## src/rtl/frame_buffer_arbiter_pkg.sv

```systemverilog
// Shared types and geometry for the frame-buffer arbiter: cell grid, RAM widths,
// FSM and grant-source encodings, and the RAM request payload.
package frame_buffer_arbiter_pkg;

  localparam int unsigned CELLS_X  = 160;
  localparam int unsigned CELLS_Y  = 120;
  localparam int unsigned FB_DEPTH = CELLS_X * CELLS_Y;
  localparam int unsigned ADDR_W   = 15;
  localparam int unsigned COLOR_W  = 3;
  localparam int unsigned COORD_W  = 10;
  localparam int unsigned WR_ROW_W = 7;
  localparam int unsigned WR_COL_W = 8;

  typedef enum logic {
    IDLE  = 1'b0,
    CLEAR = 1'b1
  } fsm_state_t;

  typedef enum logic [1:0] {
    G_NONE = 2'd0,
    G_DISP = 2'd1,
    G_CLR  = 2'd2,
    G_WR   = 2'd3
  } grant_t;

  typedef struct packed {
    logic [ADDR_W-1:0]  addr;
    logic               we;
    logic [COLOR_W-1:0] wdata;
  } mem_req_t;

endpackage

```

## src/rtl/fb_addr_calc.sv

```systemverilog
// Cell (row, col) to linear frame-buffer address: row*160 + col via shift-add.
module fb_addr_calc
  import frame_buffer_arbiter_pkg::*;
(
  input  logic [COORD_W-1:0] i_row,
  input  logic [COORD_W-1:0] i_col,
  output logic [ADDR_W-1:0]  o_addr
);

  assign o_addr = ADDR_W'(18'({i_row, 7'b0}) + 18'({i_row, 5'b0}) + 18'(i_col));

endmodule

```

## src/rtl/frame_buffer_arbiter.sv

```systemverilog
// Arbitrates a single-port frame-buffer RAM between display scan-out, a
// clear-screen sequencer and a drawing writer; display always wins.
module frame_buffer_arbiter
  import frame_buffer_arbiter_pkg::*;
(
  input  logic               SynchClock,
  input  logic               Reset,
  input  logic               ActiveVideo,
  input  logic [9:0]         PixelRow,
  input  logic [9:0]         PixelCol,
  output logic               RedOut,
  output logic               GreenOut,
  output logic               BlueOut,
  output logic               PixelOn,
  input  logic               WrReq,
  input  logic [6:0]         WrRow,
  input  logic [7:0]         WrCol,
  input  logic [COLOR_W-1:0] WrData,
  output logic               WrAck,
  input  logic               ClearReq,
  input  logic [COLOR_W-1:0] ClearColor,
  output logic               Busy,
  output logic               ClearDone,
  output logic [ADDR_W-1:0]  MemAddr,
  output logic               MemWe,
  output logic [COLOR_W-1:0] MemWdata,
  input  logic [COLOR_W-1:0] MemRdata
);

  fsm_state_t         r_state;
  fsm_state_t         w_state_nxt;
  grant_t             w_grant;
  mem_req_t           w_mem;

  logic [ADDR_W-1:0]  w_disp_addr;
  logic [ADDR_W-1:0]  w_wr_addr;
  logic               w_disp_need;
  logic               w_wr_in_range;
  logic               w_clr_last;

  logic [ADDR_W-1:0]  r_last_addr;
  logic               r_last_valid;
  logic [ADDR_W-1:0]  r_clr_cnt;
  logic [COLOR_W-1:0] r_clr_color;
  logic [COLOR_W-1:0] r_color;
  logic               r_fetch_d;
  logic               r_av_d1;
  logic               r_av_d2;
  logic               r_wr_ack;
  logic               r_busy;
  logic               r_clear_done;

  fb_addr_calc u_disp_addr (
    .i_row  (PixelRow),
    .i_col  (PixelCol),
    .o_addr (w_disp_addr)
  );

  fb_addr_calc u_wr_addr (
    .i_row  (COORD_W'(WrRow)),
    .i_col  (COORD_W'(WrCol)),
    .o_addr (w_wr_addr)
  );

  assign w_disp_need   = ActiveVideo && (!r_last_valid || (w_disp_addr != r_last_addr));
  assign w_wr_in_range = (WrRow < WR_ROW_W'(CELLS_Y)) && (WrCol < WR_COL_W'(CELLS_X));
  assign w_clr_last    = (r_clr_cnt == ADDR_W'(FB_DEPTH - 1));

  // State register
  always_ff @(posedge SynchClock) begin
    if (!Reset) begin
      r_state <= IDLE;
    end else begin
      r_state <= w_state_nxt;
    end
  end

  // Next-state logic; the clear ends on the write to the last cell
  always_comb begin
    w_state_nxt = r_state;
    case (r_state)
      IDLE:    if (ClearReq) w_state_nxt = CLEAR;
      CLEAR:   if ((w_grant == G_CLR) && w_clr_last) w_state_nxt = IDLE;
      default: w_state_nxt = IDLE;
    endcase
  end

  // Slot grant and RAM request: display, then clear, then writer
  always_comb begin
    w_grant = G_NONE;
    w_mem   = '0;
    if (Reset) begin
      if (w_disp_need) begin
        w_grant    = G_DISP;
        w_mem.addr = w_disp_addr;
      end else if (r_state == CLEAR) begin
        w_grant     = G_CLR;
        w_mem.addr  = r_clr_cnt;
        w_mem.we    = 1'b1;
        w_mem.wdata = r_clr_color;
      end else if ((r_state == IDLE) && WrReq && !r_wr_ack) begin
        // Out-of-range requests are consumed without touching the RAM
        w_grant = G_WR;
        if (w_wr_in_range) begin
          w_mem.addr  = w_wr_addr;
          w_mem.we    = 1'b1;
          w_mem.wdata = WrData;
        end
      end
    end
  end

  assign MemAddr  = w_mem.addr;
  assign MemWe    = w_mem.we;
  assign MemWdata = w_mem.wdata;

  // Display fetch tracking and colour/pixel-enable pipeline
  always_ff @(posedge SynchClock) begin
    if (!Reset) begin
      r_last_addr  <= '0;
      r_last_valid <= 1'b0;
      r_fetch_d    <= 1'b0;
      r_color      <= '0;
      r_av_d1      <= 1'b0;
      r_av_d2      <= 1'b0;
    end else begin
      if (w_grant == G_DISP) begin
        r_last_addr  <= w_disp_addr;
        r_last_valid <= 1'b1;
      end else if (!ActiveVideo) begin
        r_last_valid <= 1'b0;
      end
      r_fetch_d <= (w_grant == G_DISP);
      if (r_fetch_d) r_color <= MemRdata;
      r_av_d1 <= ActiveVideo;
      r_av_d2 <= r_av_d1;
    end
  end

  // Writer handshake and clear sequencer bookkeeping
  always_ff @(posedge SynchClock) begin
    if (!Reset) begin
      r_wr_ack     <= 1'b0;
      r_clr_cnt    <= '0;
      r_clr_color  <= '0;
      r_busy       <= 1'b0;
      r_clear_done <= 1'b0;
    end else begin
      r_wr_ack <= (w_grant == G_WR);
      if ((r_state == IDLE) && ClearReq) begin
        r_clr_cnt   <= '0;
        r_clr_color <= ClearColor;
      end else if (w_grant == G_CLR) begin
        r_clr_cnt <= w_clr_last ? '0 : r_clr_cnt + ADDR_W'(1);
      end
      r_busy       <= (w_state_nxt == CLEAR);
      r_clear_done <= (w_grant == G_CLR) && w_clr_last;
    end
  end

  assign RedOut    = r_color[2];
  assign GreenOut  = r_color[1];
  assign BlueOut   = r_color[0];
  assign PixelOn   = r_av_d2;
  assign WrAck     = r_wr_ack;
  assign Busy      = r_busy;
  assign ClearDone = r_clear_done;

endmodule

```

## config.mk

```make
export PLATFORM = ihp-sg13g2
export DESIGN_NAME = frame_buffer_arbiter
export DESIGN_NICKNAME = d
export VERILOG_FILES = /design/src/rtl/frame_buffer_arbiter_pkg.sv /design/src/rtl/fb_addr_calc.sv /design/src/rtl/frame_buffer_arbiter.sv
export SDC_FILE = /design/constraint.sdc
export NUM_CORES = 1
export LEC_CHECK = 0
export BUFFER_PORTS_ARGS = -buffer_cell sg13g2_buf_2
export CAP_MARGIN = 5
export CORE_UTILIZATION = 50
export DETAILED_ROUTE_END_ITERATION = 8
export PLACE_DENSITY = 0.75
export SLEW_MARGIN = 20
export SYNTH_ARGS = -nofsm -noshare
export SYNTH_HDL_FRONTEND = slang
export SYNTH_HIERARCHICAL = 1
export SYNTH_SLANG_ARGS = --single-unit
```

## constraint.sdc

```tcl
create_clock -name SynchClock -period 2.24 [get_ports SynchClock]
set_clock_uncertainty 0.2 [all_clocks]
set_input_delay 0.112 -clock SynchClock [delete_from_list [all_inputs] [get_ports SynchClock]]
set_output_delay 0.112 -clock SynchClock [all_outputs]
set_load 0.05 [all_outputs]
```

==> results.sh, run 1 <==
export IMPL_finish_net_count=919
export IMPL_timing_slew_headroom_pct=84.9
export IMPL_fillCellCount=624
export IMPL_critical_path_n_buffers_inverters=8
export IMPL_layout_drive_gt1_share_pct=19.1
export IMPL_list_of_most_frequent_post_synthesis_cells="sg13g2_o21ai_1 (75), sg13g2_nand2_1 (52), sg13g2_xnor2_1 (44)"
export IMPL_fin_worst_hold_slack_ns=0.00622
export IMPL_core_box_area_um2=14300
export IMPL_cp_cell_sequence="buf_8, xnor2_1, xnor2_1, buf_2, o21ai_1, a22oi_1, buf_8, nor3_1, nor4_1, a221oi_1, buf_2, xnor2_1, nand4_1, buf_1, nor4_2, o21ai_1, buf_4, buf_8, o21ai_1, buf_4"
export IMPL_number_of_inserted_diodes=0
export IMPL_post_route_util_pct=74.2
export IMPL_ctsLongestPathBuffers=2
export IMPL_netlist_area_um2=7470
export IMPL_h_tree_depth_reported_by_cts=3
export IMPL_placed_cells_incl_taps=789
export IMPL_p_leak_nw=314
export IMPL_critical_path_max_fanout=6
export IMPL_clk_insertion_delay_late_ns=0.23
export IMPL_number_of_buffers_inserted_during_clock_tree_synthesis=9
export IMPL_grt_setup_unrepaired="true"
export IMPL_finalWorstSetupSlack_ns=-0.652
export IMPL_fp_row_count=31
export IMPL_design_power_total_mw=2.23
export IMPL_postSynthCellCount=571
export IMPL_postRouteAntennaNets=0
export IMPL_io_pin_count=75
export IMPL_hold_path_class="in -> reg"
export IMPL_place_ws_ns=-0.498
export IMPL_die_area_um2=24700
export IMPL_grt_max_degree=10
export IMPL_worst_setup_hold_path_clk_slew_ns=0.05
export IMPL_initial_utilization_pct=52.3
export IMPL_cts_root_buffer="sg13g2_buf_4"
export IMPL_yosysUniqueCellTypes=38
export IMPL_data_arrival_at_the_endpoint_of_the_critical_path_ns=2.58
export IMPL_final_instance_count_excl_fill=873
export IMPL_area_growth_syn_to_layout_pct=41.9
export IMPL_dominantRegCellSynth="sg13g2_dfrbpq_1"
export IMPL_grt_antenna_before_repair=0
export IMPL_height_of_the_die_um=157
export IMPL_regToRegEndpoint="r_clr_cnt[2]"
export IMPL_crit_start="PixelCol[9]"
export IMPL_globalplace_congestion=0.467
export IMPL_placement_cell_area_um2=9160
export IMPL_achievable_frequency_ghz=0.346
export IMPL_criticalPathCategory="in -> out"
export IMPL_post_synth_top_area_fraction_pct=28.2
export IMPL_vias_per_cell=6.21
export IMPL_critPathRequiredTime_ns=1.93
export IMPL_final_max_slew_viol_count=0
export IMPL_io_buffers=74
export IMPL_post_synth_cell_area_avg_um2=13.1
export IMPL_seq_area_um2=2110
export IMPL_end_kind="primary output"
export IMPL_reg2reg_slack_ns=0.38
export IMPL_final_period_utilization_pct=129
export IMPL_setup_viol=53
export IMPL_critPathTopFamily="buffers and inverters"
export IMPL_seq_cells_post_synth=43
export IMPL_synth_yosys_seq_area_share_pct=28.2
export IMPL_drtPass1Iterations=4
export IMPL_tap_cells=0
export IMPL_design_area_um2=10600
export IMPL_violations="negative setup slack"
export IMPL_via_count=5418
export IMPL_final_min_clock_period_ns=2.89
export IMPL_grt_util_all_layers_pct=10.6
export IMPL_fin_setup_tns_ns=-22.03
export IMPL_yosysWarnings=5
export IMPL_first_pass_grt_wire_length_um=30800
export IMPL_dpl_hpwl_um=14000
export IMPL_multiInputGateArea_um2=4840
export IMPL_timing_rr_start="r_last_addr[9]"
export IMPL_first_iter_violations=593
export IMPL_first_global_vias=4876
export IMPL_critical_path_startpoint_type="input port"
export IMPL_grt_overflow=0
export IMPL_timing_final_hold_violations=0
export IMPL_synth_top_cells_by_area="sg13g2_dfrbpq_1 (28%), sg13g2_o21ai_1 (9.1%), sg13g2_xnor2_1 (8.5%), sg13g2_nand2_1 (5.1%), sg13g2_a21oi_1 (4.1%)"
export IMPL_routed_wl_um=21200
export IMPL_pwr_density_nw_per_um2=211
export IMPL_cpMaxStageDelayCell="sg13g2_nor4_2"
export IMPL_drc_violation_count_after_routing=0
export IMPL_max_fanout_violation_count=0
export IMPL_stages_on_worst_setup_path=20
export IMPL_cell_with_the_most_instances_after_synthesis="sg13g2_o21ai_1"
export IMPL_r2r_worst_path_cells=9
export IMPL_maxCapViolCount=0
export IMPL_drt_wirelength_per_cell_um=24.2
export IMPL_synthDominantAreaCellType="sg13g2_dfrbpq_1"
export IMPL_worst_ir_drop_vdd_v=0.0114
export IMPL_cts_num_sinks=43
export IMPL_cp_capture_point="MemAddr[8]"
export IMPL_tritoncts="built"
export IMPL_crit_path_max_incr_delay_ns=0.18
export IMPL_fp_dieW_um=157
export IMPL_run_status="complete, but fails checks"
export IMPL_worst_pin_slew_ns=0.378
cells by family (layout without fill, tap and decap cells):
| group | count (synthesis) | count (layout) | share of synthesized area (%) |
|---|---|---|---|
| simple gates | 222 | 222 | 27.4 |
| compound gates | 164 | 164 | 22.4 |
| xor+xnor | 60 | 60 | 11.7 |
| other cells | 2 | 66 | 0.194 |
| mux | 5 | 5 | 1.21 |
| flops | 43 | 43 | 28.2 |
| buf+inv | 75 | 313 | 8.89 |
sequential cells by signal (all words and copies together), names as in the netlist:
register / flops
r_clr_cnt: 15
r_last_addr: 15
r_clr_color: 3
r_color: 3
Busy: 1
ClearDone: 1
PixelOn: 1
WrAck: 1
r_av_d1: 1
r_fetch_d: 1
r_last_valid: 1
placed cells by master, fill, tap and decap left out, types with 4 or more instances in the layout:
| master | Yosys | routed |
|---|---|---|
| sg13g2_a21oi_2 | 1 | 7 |
| sg13g2_a221oi_1 | 18 | 18 |
| sg13g2_nand2_2 | 0 | 13 |
| sg13g2_a21oi_1 | 34 | 28 |
| sg13g2_tielo | 1 | 23 |
| sg13g2_buf_1 | 20 | 135 |
| sg13g2_inv_1 | 35 | 39 |
| sg13g2_nand2b_1 | 13 | 13 |
| sg13g2_dfrbpq_1 | 43 | 43 |
| sg13g2_nand2_1 | 52 | 39 |
| sg13g2_mux2_1 | 5 | 5 |
| sg13g2_nand3_1 | 14 | 14 |
| sg13g2_or2_1 | 8 | 8 |
| sg13g2_nor3_2 | 2 | 5 |
| sg13g2_buf_8 | 9 | 25 |
| sg13g2_xor2_1 | 16 | 16 |
| sg13g2_xnor2_1 | 44 | 44 |
| sg13g2_buf_4 | 3 | 27 |
| sg13g2_dlygate4sd3_1 | 0 | 16 |
| sg13g2_buf_2 | 8 | 67 |
| sg13g2_tiehi | 1 | 43 |
| sg13g2_nor2_2 | 0 | 9 |
| sg13g2_nor2b_1 | 19 | 19 |
| sg13g2_nand4_1 | 16 | 16 |
| sg13g2_and4_1 | 4 | 4 |
| sg13g2_nand3b_1 | 7 | 7 |
| sg13g2_o21ai_1 | 75 | 75 |
| sg13g2_or3_1 | 12 | 12 |
| sg13g2_nor2_1 | 40 | 31 |
| sg13g2_and2_1 | 6 | 5 |
| sg13g2_a22oi_1 | 25 | 25 |
| sg13g2_nor3_1 | 14 | 11 |
| sg13g2_a21o_1 | 10 | 10 |
where the power goes:
group | total, mW | switching, mW | internal [mW]
logic | 0.788 | 0.429 | 0.358
registers | 1.10 | 0.0180 | 1.08
clock network | 0.348 | 0.193 | 0.155
worst min-delay path: stages:
cell,delay [ns]
sg13g2_buf_2,0.05
sg13g2_inv_1,0.09
sg13g2_nand4_1,0.08
sg13g2_nand2_1,0.06
cell type report:
type / count / area share (%)
clock inverters: 5 / 0.257
tie cells: 66 / 4.52
flip-flops and latches: 43 / 19.9
inverters: 35 / 1.81
clock buffers: 9 / 1.23
multi-input cells: 451 / 45.6
repair buffers: 264 / 26.7
layer usage:
| metal | GRT usage [%] | vias up | wire [um] |
|---|---|---|---|
| Metal5 | 0.0727 | - | 62 |
| Metal4 | 1.03 | 8 | 2370 |
| Metal3 | 12.6 | 389 | 7250 |
| Metal2 | 31.1 | 2446 | 11500 |
| Metal1 | - | 2575 | - |
repair_timing:
action / in CTS / in global routing
pin swaps: 48 / 43
endpoints found under the setup margin: 52 / 53
resized for setup: 67 / 24
setup buffers: 54 / 20
hold buffers: 16 / 0
endpoints found under the hold margin: 16 / 0
how the worst min path moves through the flow:
stage,slack [ns],startpoint,cells past startpoint,to
after CTS,0.0005,ClearReq,4,r_clr_cnt[0]
after floorplan,-0.006,WrReq,2,WrAck
final,0.006,ClearReq,4,r_clr_cnt[0]
after global placement,0.05,r_av_d1,1,PixelOn
after global routing,0.006,ClearReq,4,r_clr_cnt[0]
after detailed placement,0.06,r_av_d1,1,PixelOn
Note: power is estimated with default switching activity, not from simulation.
==> run 2, diff against run 1 <==
--- a/config.mk
+++ b/config.mk
@@ -12,2 +12,3 @@
 export PLACE_DENSITY = 0.75
+export SKIP_LAST_GASP = 1
 export SLEW_MARGIN = 20
--- a/constraint.sdc
+++ b/constraint.sdc
@@ -4,2 +4,2 @@
 set_output_delay 0.112 -clock SynchClock [all_outputs]
-set_load 0.05 [all_outputs]
+set_load 0.01 [all_outputs]
==> results.sh, run 2 (same netlist as run 1, synthesis figures left out) <==
export IMPL_run_status="complete, but fails checks"
export IMPL_violations="negative setup slack"
export IMPL_p_leak_nw=319
export IMPL_number_of_inserted_diodes=0
export IMPL_worst_hold_startpoint="r_av_d1"
export IMPL_grt_max_degree=10
export IMPL_initial_utilization_pct=52.3
export IMPL_finalWorstSetupSlack_ns=-0.589
export IMPL_worst_pin_slew_ns=0.433
export IMPL_worst_ir_drop_vdd_v=0.00508
export IMPL_core_box_area_um2=14300
export IMPL_io_buffers=74
export IMPL_h_tree_depth_reported_by_cts=3
export IMPL_finish_net_count=917
export IMPL_height_of_the_die_um=157
export IMPL_final_max_slew_viol_count=0
export IMPL_design_power_total_mw=2.10
export IMPL_final_min_clock_period_ns=2.83
export IMPL_design_area_um2=10200
export IMPL_timing_slew_headroom_pct=82.7
export IMPL_placement_cell_area_um2=9180
export IMPL_routed_wl_um=18600
export IMPL_data_arrival_at_the_endpoint_of_the_critical_path_ns=2.52
export IMPL_fp_dieW_um=157
export IMPL_worst_setup_hold_path_clk_slew_ns=0.05
export IMPL_globalplace_congestion=0.468
export IMPL_tap_cells=0
export IMPL_drc_violation_count_after_routing=0
export IMPL_drtPass1Iterations=5
export IMPL_grt_antenna_before_repair=0
export IMPL_fin_worst_hold_slack_ns=0.0704
export IMPL_cts_root_buffer="sg13g2_buf_4"
export IMPL_fp_row_count=31
export IMPL_hold_path_class="reg -> reg"
export IMPL_max_fanout_violation_count=0
export IMPL_end_kind="primary output"
export IMPL_critPathRequiredTime_ns=1.93
export IMPL_timing_final_hold_violations=0
export IMPL_vias_per_cell=5.79
export IMPL_critical_path_startpoint_type="input port"
export IMPL_final_period_utilization_pct=126
export IMPL_critical_path_max_fanout=7
export IMPL_most_common_cell_after_layout_fill_and_taps_aside="sg13g2_buf_1"
export IMPL_clk_insertion_delay_late_ns=0.23
export IMPL_top_regs="r_clr_cnt (15), r_last_addr (15)"
export IMPL_achievable_frequency_ghz=0.353
export IMPL_area_growth_syn_to_layout_pct=36.7
export IMPL_criticalPathCategory="in -> out"
export IMPL_cts_num_sinks=43
export IMPL_fillCellCount=695
export IMPL_grt_util_all_layers_pct=9.98
export IMPL_post_route_util_pct=71.5
export IMPL_multiInputGateArea_um2=4800
export IMPL_seq_area_um2=2110
export IMPL_first_global_vias=4734
export IMPL_crit_start="PixelCol[8]"
export IMPL_first_iter_violations=506
export IMPL_grt_overflow=0
export IMPL_number_of_buffers_inserted_during_clock_tree_synthesis=9
export IMPL_setup_viol=53
export IMPL_io_pin_count=75
export IMPL_mostFrequentLayoutCells="sg13g2_buf_1 (146), sg13g2_buf_2 (82), sg13g2_o21ai_1 (75)"
export IMPL_postRouteAntennaNets=0
export IMPL_grt_setup_unrepaired="true"
export IMPL_dpl_hpwl_um=13900
export IMPL_tritoncts="built"
export IMPL_layout_drive_gt1_share_pct=16.6
export IMPL_first_pass_grt_wire_length_um=29100
export IMPL_maxCapViolCount=0
export IMPL_die_area_um2=24700
export IMPL_via_count=5040
export IMPL_ctsLongestPathBuffers=2
export IMPL_drt_wirelength_per_cell_um=21.3
export IMPL_pwr_density_nw_per_um2=206
export IMPL_timing_rr_start="r_last_addr[5]"
run 2: cell count changes in the layout (fill, tap and decap cells not counted), sizes merged:
cell         before  now
dlygate4sd3      16   15
buf             257  256
run 2: layer usage:
layer / up-vias / track usage (%) / wire [um] / part of all wire [%]
Metal5: - / 0 / 0 / 0
Metal4: 0 / 0.257 / 1430 / 7.7
Metal1: 2564 / - / - / -
Metal2: 2219 / 28.9 / 10700 / 57
Metal3: 257 / 12.6 / 6500 / 35
run 2: area by class of cell:
class                      instances  share of cell area [%]
clock buffer                       9                    1.28
clock inverter                     5                   0.266
inverter                          35                    1.87
multi-input combinational        451                    47.0
sequential                        43                    20.6
tie                               66                    4.69
timing repair buffer             262                    24.3
run 2: repair_timing:
action	in CTS	in global routing
setup endpoints to repair	51	53
resized for setup	16	19
hold endpoints to repair	18	0
pin swaps	32	28
setup buffers	37	20
hold buffers	15	0
run 2: where the power goes:
| group | internal, mW | switching (mW) | total, mW |
|---|---|---|---|
| clock | 0.154 | 0.175 | 0.330 |
| combinational | 0.322 | 0.354 | 0.676 |
| sequential | 1.08 | 0.0165 | 1.10 |
run 2: per-stage QoR:
step	worst slack (ns)	TNS (ns)	cells
2_1_floorplan	-0.157	-4.91	635
3_3_place_gp	-0.356	-15.35	793
4_1_cts	-0.394	-10.19	858
3_5_place_dp	-0.508	-20.88	793
5_1_grt	-0.725	-26.70	871
6_report	-0.589	-19.96	871
run 2: worst max-delay path: stages:
cell and delay [ns]:
sg13g2_buf_2 0.07, sg13g2_and2_2 0.08, sg13g2_o21ai_1 0.13, sg13g2_buf_1 0.11, sg13g2_a221oi_1 0.08, sg13g2_or3_1 0.19
sg13g2_a221oi_1 0.18, sg13g2_buf_2 0.13, sg13g2_mux2_1 0.16, sg13g2_xnor2_1 0.10, sg13g2_buf_1 0.10, sg13g2_xnor2_1 0.09
sg13g2_nand4_1 0.16, sg13g2_nor4_2 0.17, sg13g2_o21ai_1 0.17, sg13g2_buf_2 0.15, sg13g2_buf_8 0.09, sg13g2_o21ai_1 0.11
sg13g2_buf_2 0.12
run 2: path summary, 6_finish.rpt:
check	to	slack, ns	cells after the start
max reg2reg	r_last_addr[0]	0.40	10
min	PixelOn	0.07	1
max	MemAddr[1]	-0.59	19
min reg2reg	PixelOn	0.07	1
==> run 3, diff against run 2 <==
Settings changed: GPL_TIMING_DRIVEN from default to 0.
==> results.sh, run 3 (same netlist as run 1, synthesis figures left out) <==
export IMPL_run_status="complete, but fails checks"
export IMPL_violations="negative setup slack"
export IMPL_io_buffers=58
export IMPL_dpl_hpwl_um=13800
export IMPL_r2r_worst_path_cells=13
export IMPL_drt_wirelength_per_cell_um=23.2
export IMPL_grt_setup_unrepaired="true"
export IMPL_h_tree_depth_reported_by_cts=3
export IMPL_placed_cells_incl_taps=719
export IMPL_cts_root_buffer="sg13g2_buf_4"
export IMPL_power_switching_share_pct=25.9
export IMPL_grt_util_all_layers_pct=10.3
export IMPL_fp_dieW_um=157
export IMPL_design_area_um2=10200
export IMPL_maxCapViolCount=0
export IMPL_final_max_slew_viol_count=0
export IMPL_data_arrival_at_the_endpoint_of_the_critical_path_ns=2.56
export IMPL_area_growth_syn_to_layout_pct=36.8
export IMPL_postRouteAntennaNets=0
export IMPL_mostFrequentLayoutCells="sg13g2_buf_1 (81), sg13g2_o21ai_1 (75), sg13g2_buf_2 (67)"
export IMPL_worst_setup_hold_path_clk_slew_ns=0.05
export IMPL_reg2reg_slack_ns=0.32
export IMPL_routed_wl_um=18800
export IMPL_share_clk_of_total_power_pct=16.1
export IMPL_finalWorstSetupSlack_ns=-0.633
export IMPL_first_iter_violations=538
export IMPL_p_leak_nw=330
export IMPL_height_of_the_die_um=157
export IMPL_fp_row_count=31
export IMPL_globalplace_congestion=0.470
export IMPL_top_regs="r_clr_cnt (15), r_last_addr (15)"
export IMPL_io_pin_count=75
export IMPL_worst_pin_slew_ns=0.282
export IMPL_first_pass_grt_wire_length_um=29600
export IMPL_finish_net_count=856
export IMPL_final_instance_count_excl_fill=810
export IMPL_sequentialPowerShare_pct=51.7
export IMPL_regToRegEndpoint="r_clr_cnt[3]"
export IMPL_first_global_vias=4630
export IMPL_via_count=4856
export IMPL_tritoncts="built"
export IMPL_end_kind="primary output"
export IMPL_layout_drive_gt1_share_pct=18.0
export IMPL_wl_metal2_um=10800
export IMPL_core_box_area_um2=14300
export IMPL_setup_viol=53
export IMPL_cp_capture_point="MemAddr[13]"
export IMPL_crit_start="PixelCol[9]"
export IMPL_grt_overflow=0
export IMPL_number_of_inserted_diodes=0
export IMPL_critical_path_max_fanout=8
export IMPL_placement_cell_area_um2=8820
export IMPL_grt_antenna_before_repair=0
export IMPL_pwr_share_comb_pct=32.3
export IMPL_pwr_density_nw_per_um2=208
export IMPL_timing_slew_headroom_pct=88.7
export IMPL_drtPass1Iterations=7
export IMPL_die_area_um2=24700
export IMPL_timing_final_hold_violations=0
export IMPL_tap_cells=0
export IMPL_vias_per_cell=6.00
export IMPL_final_min_clock_period_ns=2.87
export IMPL_clk_insertion_delay_late_ns=0.23
export IMPL_drc_violation_count_after_routing=0
export IMPL_worst_ir_drop_vdd_v=0.00642
export IMPL_timing_rr_start="r_last_addr[10]"
export IMPL_dr_wl_metal4_um=1100
export IMPL_final_period_utilization_pct=128
export IMPL_achievable_frequency_ghz=0.348
export IMPL_ctsLongestPathBuffers=2
export IMPL_max_fanout_violation_count=0
export IMPL_netSwitchingPower_uw=550
export IMPL_cts_num_sinks=43
export IMPL_hold_path_class="reg -> reg"
export IMPL_most_common_cell_after_layout_fill_and_taps_aside="sg13g2_buf_1"
export IMPL_number_of_buffers_inserted_during_clock_tree_synthesis=9
export IMPL_criticalPathCategory="in -> out"
export IMPL_critical_path_startpoint_type="input port"
export IMPL_pint_mw=1.57
export IMPL_critPathRequiredTime_ns=1.93
export IMPL_initial_utilization_pct=52.3
export IMPL_grt_max_degree=10
export IMPL_metal3WireLength_um=6850
==> run 3: worst min-delay path by stage <==
stage / slack (ns) / end / from / cells past startpoint
after detailed placement: 0.06 / PixelOn / r_av_d1 / 1
after floorplan: 0.006 / WrAck / WrReq / 2
after global placement: 0.05 / PixelOn / r_av_d1 / 1
after global routing: 0.08 / r_last_addr[5] / PixelCol[5] / 4
after CTS: 0.03 / r_last_addr[5] / PixelCol[5] / 4
final: 0.07 / PixelOn / r_av_d1 / 1
==> run 3: through the flow <==
stage / hold slack [ns] / power (mW) / util [%] / TNS, ns / worst slack (ns)
after floorplan: 0.00594 / 1.49 / - / -4.91 / -0.157
after global placement: 0.0524 / 1.62 / 60.4 / -24.64 / -0.639
after detailed placement: 0.0575 / 1.64 / 61.7 / -46.96 / -1.11
after CTS: 0.0328 / 2.09 / 70.9 / -17.19 / -0.550
after global routing: 0.0799 / 2.22 / 71.6 / -32.52 / -0.869
final: 0.0691 / 2.12 / 71.6 / -21.71 / -0.633
==> run 3: cell type report <==
cell class	count	area, um^2
clock inverter	5	27.2
fill	672	4060
inverter	35	198
timing repair buffer	161	1880
buffer	40	630
tie	66	479
sequential	43	2110
clock buffer	9	131
multi-input combinational	451	4770
==> run 3: power by group through the flow <==
stage | Clock, mW | Combinational (mW) | Sequential [mW]
after floorplan | 0 | 0.387 | 1.11
after global placement | 0 | 0.510 | 1.11
after detailed placement | 0 | 0.534 | 1.11
after CTS | 0.348 | 0.649 | 1.10
after global routing | 0.375 | 0.750 | 1.10
final | 0.341 | 0.684 | 1.10
==> run 3: worst max-delay path, cell delays in order <==
cell	delay (ns)
sg13g2_buf_2	0.10
sg13g2_xnor2_1	0.11
sg13g2_xnor2_1	0.14
sg13g2_buf_1	0.10
sg13g2_buf_1	0.08
sg13g2_nand2_1	0.07
sg13g2_a22oi_1	0.21
sg13g2_nor3_2	0.11
sg13g2_o21ai_1	0.13
sg13g2_xnor2_1	0.16
sg13g2_xnor2_1	0.12
sg13g2_nand4_1	0.20
sg13g2_or4_2	0.29
sg13g2_and2_2	0.11
sg13g2_buf_8	0.09
sg13g2_buf_16	0.07
sg13g2_buf_4	0.10
sg13g2_nand2_2	0.06
sg13g2_o21ai_1	0.08
sg13g2_buf_2	0.11
==> run 3: repair_timing <==
item / CTS / global route
pin swaps: 41 / 23
setup buffers: 85 / 11
endpoints found under the setup margin: 53 / 53
hold buffers: 16 / 0
hold endpoints to repair: 23 / 0
resized for setup: 59 / 3
==> run 3: metal layers <==
layer | share of wire (%) | vias up | GRT usage (%)
Metal5 | 0.0053 | - | 0
Metal4 | 5.9 | 2 | 0.129
Metal2 | 58 | 2165 | 29.4
Metal1 | - | 2441 | -
Metal3 | 37 | 248 | 13.6
